$ cat src/rtl/load_store_unit.sv
`default_nettype none
// ============================================================================
// Module      : load_store_unit
// Description : Bridges RISC-V byte/half/word loads and stores onto a 32-bit
//               word-wide data memory. Sub-word stores use a two-cycle
//               read-modify-write; loads are sign/zero extended. Misaligned,
//               illegal and out-of-range accesses return an error response.
//               Optional macro LSU_MISALIGN_CHECK_EN enables misalignment
//               errors; without it the low address bits are truncated.
// Revision    : 1.0 - initial release
// ============================================================================
module load_store_unit #(
    parameter int MEM_AW = 11,
    parameter int DEPTH  = 1028
) (
    input  logic              i_clk,
    input  logic              i_rstn,
    input  logic              i_req_valid,
    output logic              o_req_ready,
    input  logic              i_req_we,
    input  logic [2:0]        i_req_funct3,
    input  logic [31:0]       i_req_addr,
    input  logic [31:0]       i_req_wdata,
    output logic              o_rsp_valid,
    output logic [31:0]       o_rsp_rdata,
    output logic              o_rsp_err,
    output logic              o_mem_write,
    output logic [MEM_AW-1:0] o_mem_addr,
    output logic [31:0]       o_mem_wdata,
    input  logic [31:0]       i_mem_rdata
);

    typedef enum logic [0:0] {
        S_IDLE  = 1'b0,
        S_MERGE = 1'b1
    } state_t;

    localparam logic [2:0]  c_F3_B  = 3'b000;
    localparam logic [2:0]  c_F3_H  = 3'b001;
    localparam logic [2:0]  c_F3_W  = 3'b010;
    localparam logic [2:0]  c_F3_BU = 3'b100;
    localparam logic [2:0]  c_F3_HU = 3'b101;
    localparam logic [31:0] c_DEPTH = 32'(DEPTH);

    state_t            r_state;
    logic [MEM_AW-1:0] r_addr;
    logic [31:0]       r_old;
    logic [15:0]       r_data;
    logic [1:0]        r_lane;
    logic              r_half;
    logic              r_rsp_valid;
    logic [31:0]       r_rsp_rdata;
    logic              r_rsp_err;

    logic              w_accept;
    logic              w_f3_ok;
    logic              w_hi_err;
    logic              w_range_err;
    logic              w_misalign;
    logic              w_err;
    logic [MEM_AW-1:0] w_word_idx;
    logic [7:0]        w_byte;
    logic [15:0]       w_half;
    logic [31:0]       w_load_data;
    logic [31:0]       w_merged;

    assign w_accept    = i_req_valid & o_req_ready;
    assign w_word_idx  = i_req_addr[MEM_AW+1:2];
    assign w_hi_err    = |i_req_addr[31:MEM_AW+2];
    assign w_range_err = ({{(32-MEM_AW){1'b0}}, w_word_idx} >= c_DEPTH);
    assign w_err       = ~w_f3_ok | w_hi_err | w_range_err | w_misalign;

    // Legal size/sign encodings differ between loads and stores
    always_comb begin
        w_f3_ok = 1'b0;
        if (i_req_we) begin
            w_f3_ok = (i_req_funct3 == c_F3_B) || (i_req_funct3 == c_F3_H) ||
                      (i_req_funct3 == c_F3_W);
        end else begin
            w_f3_ok = (i_req_funct3 == c_F3_B)  || (i_req_funct3 == c_F3_H) ||
                      (i_req_funct3 == c_F3_W)  || (i_req_funct3 == c_F3_BU) ||
                      (i_req_funct3 == c_F3_HU);
        end
    end

`ifdef LSU_MISALIGN_CHECK_EN
    // Halves must be 2-byte aligned, words 4-byte aligned
    always_comb begin
        w_misalign = 1'b0;
        case (i_req_funct3)
            c_F3_H, c_F3_HU: w_misalign = i_req_addr[0];
            c_F3_W:          w_misalign = |i_req_addr[1:0];
            default:         w_misalign = 1'b0;
        endcase
    end
`else
    assign w_misalign = 1'b0;
`endif

    // Lane selection and extension of the returned memory word
    always_comb begin
        w_byte      = 8'h00;
        w_load_data = 32'h0;
        case (i_req_addr[1:0])
            2'd0:    w_byte = i_mem_rdata[7:0];
            2'd1:    w_byte = i_mem_rdata[15:8];
            2'd2:    w_byte = i_mem_rdata[23:16];
            default: w_byte = i_mem_rdata[31:24];
        endcase
        w_half = i_req_addr[1] ? i_mem_rdata[31:16] : i_mem_rdata[15:0];
        case (i_req_funct3)
            c_F3_B:  w_load_data = {{24{w_byte[7]}}, w_byte};
            c_F3_H:  w_load_data = {{16{w_half[15]}}, w_half};
            c_F3_W:  w_load_data = i_mem_rdata;
            c_F3_BU: w_load_data = {24'h0, w_byte};
            c_F3_HU: w_load_data = {16'h0, w_half};
            default: w_load_data = 32'h0;
        endcase
    end

    // Old word with the held byte/half lanes replaced by the store data
    always_comb begin
        w_merged = r_old;
        if (r_half) begin
            if (r_lane[1]) w_merged[31:16] = r_data;
            else           w_merged[15:0]  = r_data;
        end else begin
            case (r_lane)
                2'd0:    w_merged[7:0]   = r_data[7:0];
                2'd1:    w_merged[15:8]  = r_data[7:0];
                2'd2:    w_merged[23:16] = r_data[7:0];
                default: w_merged[31:24] = r_data[7:0];
            endcase
        end
    end

    assign o_req_ready = (r_state == S_IDLE);
    assign o_mem_write = (r_state == S_MERGE) |
                         (w_accept & i_req_we & (i_req_funct3 == c_F3_W) & ~w_err);
    assign o_mem_addr  = (r_state == S_MERGE) ? r_addr : w_word_idx;
    assign o_mem_wdata = (r_state == S_MERGE) ? w_merged : i_req_wdata;
    assign o_rsp_valid = r_rsp_valid;
    assign o_rsp_rdata = r_rsp_rdata;
    assign o_rsp_err   = r_rsp_err;

    // Request sequencing, RMW capture and registered response
    always_ff @(posedge i_clk or negedge i_rstn) begin
        if (!i_rstn) begin
            r_state     <= S_IDLE;
            r_addr      <= '0;
            r_old       <= 32'h0;
            r_data      <= 16'h0;
            r_lane      <= 2'd0;
            r_half      <= 1'b0;
            r_rsp_valid <= 1'b0;
            r_rsp_rdata <= 32'h0;
            r_rsp_err   <= 1'b0;
        end else begin
            r_rsp_valid <= 1'b0;
            r_rsp_rdata <= 32'h0;
            r_rsp_err   <= 1'b0;
            case (r_state)
                S_IDLE: begin
                    if (w_accept) begin
                        if (w_err) begin
                            r_rsp_valid <= 1'b1;
                            r_rsp_err   <= 1'b1;
                        end else if (!i_req_we) begin
                            r_rsp_valid <= 1'b1;
                            r_rsp_rdata <= w_load_data;
                        end else if (i_req_funct3 == c_F3_W) begin
                            r_rsp_valid <= 1'b1;
                        end else begin
                            r_state <= S_MERGE;
                            r_addr  <= w_word_idx;
                            r_old   <= i_mem_rdata;
                            r_data  <= i_req_wdata[15:0];
                            r_lane  <= i_req_addr[1:0];
                            r_half  <= (i_req_funct3 == c_F3_H);
                        end
                    end
                end
                S_MERGE: begin
                    r_state     <= S_IDLE;
                    r_rsp_valid <= 1'b1;
                end
                default: r_state <= S_IDLE;
            endcase
        end
    end

endmodule
`default_nettype wire

$ cat config.mk
export PLATFORM = ihp-sg13g2
export DESIGN_NAME = load_store_unit
export DESIGN_NICKNAME = d
export VERILOG_FILES = /design/src/rtl/load_store_unit.sv
export SDC_FILE = /design/constraint.sdc
export NUM_CORES = 1
export LEC_CHECK = 0
export ABC_AREA = 0
export BUFFER_PORTS_ARGS = -buffer_cell sg13g2_buf_1
export CAP_MARGIN = 10
export CORE_UTILIZATION = 30
export CTS_CLUSTER_DIAMETER = 200
export CTS_CLUSTER_SIZE = 8
export DETAILED_ROUTE_END_ITERATION = 8
export PLACE_DENSITY = 0.63
export SLEW_MARGIN = 20
export SYNTH_ARGS = -nofsm -noshare
export SYNTH_HDL_FRONTEND = slang
export SYNTH_SLANG_ARGS = --single-unit
$ cat constraint.sdc
create_clock -name i_clk -period 4 [get_ports i_clk]
set_input_delay 0.8 -clock i_clk [delete_from_list [all_inputs] [get_ports i_clk]]
set_output_delay 0.8 -clock i_clk [all_outputs]
set_load 0.05 [all_outputs]
# Yosys cells after proc, flatten, opt, wreduce, memory -nomap -nowiden
# Index checks and enable logic that the tools add are counted.
# Widths: inputs -> output; s select.
[classes] magnitude_cmp=1 n_eq_ne=8 muxes=30 n_bitwise=11 reduce_logical=10
[ops] op="$mux 32" n=6
[ops] op="$pmux 32 s5" n=1
[ops] op="$mux 16" n=3
[ops] op="$mux 8" n=4
[ops] op="$pmux 8 s3" n=1
[ops] op="$reduce_or 19->1" n=1
[ops] op="$mux 1" n=12
[ops] op="$ge 11x11->1 const B" n=1
[ops] op="$mux 11" n=1
[ops] op="$eq 3x3->1 const B" n=2
[ops] op="$reduce_and 5->1" n=1
[ops] op="$and 1x1->1" n=4
[ops] op="$eq 2x1->1 const B" n=2
[ops] op="$eq 2x2->1 const B" n=2
[ops] op="$logic_not 2->1" n=2
[ops] op="$logic_or 1x1->1" n=4
[ops] op="$not 1->1" n=4
[ops] op="$pmux 1 s2" n=2
[ops] op="$eq 3x1->1 const B" n=1
[ops] op="$eq 3x2->1 const B" n=1
[ops] op="$logic_not 3->1" n=1
[ops] op="$or 1x1->1" n=3
[ops] op="$reduce_or 3->1" n=1
[word_totals] ff_bits=97 input_bits=103 output_inout_bits=79 wordCells=69

# Logic depth before layout (Yosys ltp)
[logic_depth] word_depth=12 ltp_mapped=8 mapped_depth_nobuf=5

# Worst setup path before layout
# No wires, ideal clock.
[synth_path] path_type="input to output" start="in i_req_funct3[1]" end="out o_mem_write" arrival_time_ns=1.814 required_ns=3.200 path_slack_ns=1.386 cell_stages=7 path_buffers=3 cell_sequence="buf_4 inv_1 nor3_1 buf_2 buf_2 nand3_1 o21ai_1"
[synth_between] elab_chain_len=12 word_cells_on_any_way=17 classes_between="eq/ne: 4; mux: 1; bitwise: 7; reduce/logical: 5"
[synth_rtl] element="from (decl)" line_no="21" text="input logic [2:0] i_req_funct3,"
[synth_rtl] element="$eq 3x1->1 or $logic_not 3->1 (tied branches)" line_no="77, 80"
[synth_rtl] element="$logic_or 1x1->1 (2 in a row)" line_no="77, 80"
[synth_rtl] element="$logic_or 1x1->1 (2 in a row)" line_no="81" text="(i_req_funct3 == c_F3_W) || (i_req_funct3 == c_F3_BU) ||"
[synth_rtl] element="$mux 1" line_no="76" text="if (i_req_we) begin"
[synth_rtl] element="$not 1->1" line_no="71" text="assign w_err = ~w_f3_ok | w_hi_err | w_range_err | w_misalign;"
[synth_rtl] element="$or 1x1->1 (2 in a row)" line_no="71"
[synth_rtl] element="$not 1->1 (no line)"
[synth_rtl] element="$and 1x1->1 (*)" line_no="139" text="(w_accept & i_req_we & (i_req_funct3 == c_F3_W) & ~w_err);"
[synth_rtl] element="$or 1x1->1 (*)" line_no="138" text="assign o_mem_write = (r_state == S_MERGE) |"
[synth_rtl] element="to (decl)" line_no="27" text="output logic o_mem_write,"
# Mark *: on every way between the ends. The rest lies on a longest branch, timed or not.

# Worst setup path after layout
[layout_path] start="in i_req_addr[11]" end="out o_mem_write"
[layout_between] elab_chain_len=5
[layout_rtl] element="from (decl)" line_no="22" text="input logic [31:0] i_req_addr,"
[layout_rtl] element="$ge 11x11->1" line_no="70" text="assign w_range_err = ({{(32-MEM_AW){1'b0}}, w_word_idx} >= c_DEPTH);"
[layout_rtl] element="$or 1x1->1" line_no="71"
[layout_rtl] element="$not 1->1 (no line)"
[layout_rtl] element="$and 1x1->1" line_no="139"
[layout_rtl] element="$or 1x1->1" line_no="138"
# Every way passes these cells.

==> run metrics <==
xor and xnor area share after synthesis 0; DR pass1 iterations 4; Final period util 0.660; H-tree levels 4; syn nets between 500 and 600; fin util 0.368; vias in the first global route 4429; Final #Nets 792; main combinational cell family by area after synthesis multiplexers; Yosys cell types 27; Final HPWL DP about 19000 um; I/O Buffers between 150 and 200; post-cts resize count 0; sequential standard cell area roughly 4800 sq um; WP buf/inv 2; delay-heaviest family, CP simple AND/OR/NAND/NOR gates; dpl cells 670; CTS buffer count 17; drc violations 0; sequential area share after synthesis 0.515; slowest library cell on the worst path buf_1; final hold vios 0; Min Hold Slack around 320 ps; Compound-Gate Fraction of Synth Area 0.130; CTS Hold Bufs 0; clk sinks between 90 and 100; Clock Latency Late Sink roughly 300 ps; Static Leak between 1000 and 1500 nW; clock skew approximately 2.2 ps; Hold Path Class register to register; commonest non-fill, non-tap cell in the layout buf_1; Core Area 30400 sq um; cell chain of the critical path buf_1 > nor4_1 > a21oi_1 > nor3_2 > nand2_1 > o21ai_1 > buf_1; Worst Path Required approximately 3200 ps; Routed wire per std cell approximately 33 um; violated checks max-fanout violations; root buf cell buf_8; multiplexer share of the synthesized area 0.175; Critical Path AT 1840 ps; max-fanout violation count 1; #FFs+latches synth 97; antenna cells 0; initial detailed-routing violation count about 140; status finished with violations; GR Overflow Total 0; first-pass GRT wire length about 34000 um; final setup fails 0; TritonCTS clock tree done; Max Transition Viols Final 0; main flop type after synthesis dfrbpq_1; io pins 182; non-filler cells in the finished layout ~700; width of the die ~210 um; Starting Density 0.304; most frequent cells in the layout buf_1 (233), dfrbpq_1 (97), mux2_1 (87); fill count just under 2000; mapped cell area 9230 sq um; crit path kind input port to primary output; Cells after Synth about 480; power per cell area 212 nW/um^2; Total GRT Usage 0.0701; multi-input logic area approximately 3800 sq um; Worst Max-Slew Pin Slew 557 ps; Slew headroom 0.778; CTS Buffer Depth 2; Worst Setup End Kind primary output; Area Overhead vs Synth 21.2%; Post-DRT Antenna Nets 0; peak supply drop around 3.8 mV; post-CTS setup buffers 0; min Tclk post-route around 2600 ps; Synthesis Warnings 1; antenna violations before repair 0; Routed Metal4 length 223 um; RSZ-0062 raised after global routing no; GP Congestion around 0.62; TNS Setup 0 ps; Fmax achieved between 300 and 400 MHz; via count roughly 4100; Tapcell Cnt 0; most used cell along the critical path buf_1; share of layout cells above drive strength 1 0.0356; WL Metal3 10900 um; DIE AREA 44300 sq um; CP max FO 5; Final Power 2.37 mW; DRT Metal2 WL between 10000 and 15000 um; Via density 5.79; std cell rows 46; register clock-pin slew on the reported worst setup and hold paths ~30 ps; Max-Cap Viols 0; post-synthesis simple-gate area fraction 0.109; Avg Cell Area, Syn between 15 and 20 sq um; CP Launch Type input port; Die Height 210 um; highest cell delay on the worst timing path about 230 ps; largest net degree at the start of global routing 17; Total Wirelength about 23000 um
[area by class of cell]
class | count | area share
sequential | 97 | 0.425
multi-input combinational | 325 | 0.342
clock buffer | 17 | 0.0670
clock inverter | 15 | 0.00730
timing repair buffer | 233 | 0.151
inverter | 15 | 0.00778
[Yosys cell counts (all sizes together), types with 4 or more instances]
master  number  area (sq um)
dfrbpq      97          4750
mux2        89          1620
a21oi       73           662
buf         38           568
nand2       32           232
nor2        27           196
a22oi       16           174
inv         15          87.1
nor2b       12           109
o21ai       12           109
a21o        11           140
and2        11          99.8
nand2b      11          99.8
nor3         9          96.2
a221oi       8           116
nor4         7           109
nand3        4          36.3
[worst paths after layout]
check / start / to / slack, ps / cells after the start
setup / recovery: i_req_addr[11] / o_mem_write / 1360 / 7
hold / removal: r_addr[9] / r_addr[9] / 320 / 1
setup reg to reg: r_state / r_old[20] / 2270 / 8
hold reg to reg: r_addr[9] / r_addr[9] / 320 / 1
max in group asynchronous: i_rstn / o_rsp_rdata[0] / 2400 / 4
min in group asynchronous: i_rstn / r_old[31] / 800 / 1
[flip-flops by register name, indices dropped and copies added (netlist names)]
| register | count |
|---|---|
| o_rsp_err | 1 |
| o_rsp_rdata | 32 |
| o_rsp_valid | 1 |
| r_addr | 11 |
| r_data | 16 |
| r_half | 1 |
| r_lane | 2 |
| r_old | 32 |
| r_state | 1 |
[metrics by stage]
| step | setup slack, ps | instance area (sq um) |
|---|---|---|
| 4_1_cts | 1320 | 11200 |
| 2_1_floorplan | 1390 | 9230 |
| 6_report | 1360 | 11200 |
| 5_1_grt | 1180 | 11200 |
| 3_5_place_dp | 1330 | 10400 |
| 3_3_place_gp | 1330 | 10400 |
[where the power goes]
part / internal (mW) / switching, mW
clock: 0.610 / 0.301
combinational: 0.0439 / 0.103
sequential: 1.31 / 0.000166
total: 1.97 / 0.404
[layer usage]
| metal | GRT usage | up-vias | share of wire |
|---|---|---|---|
| Metal1 | - | 2201 | - |
| Metal2 | 0.165 | 1813 | 0.51 |
| Metal3 | 0.120 | 47 | 0.48 |
| Metal4 | 0.000100 | 4 | 0.0097 |
| Metal5 | 0 | - | 0.0026 |
[cells by family after synthesis]
kind of cell,count (synthesis)
buf+inv,53
flops,97
mux,89
simple gates,116
compound gates,120
Power figures use the tool's default switching activity.
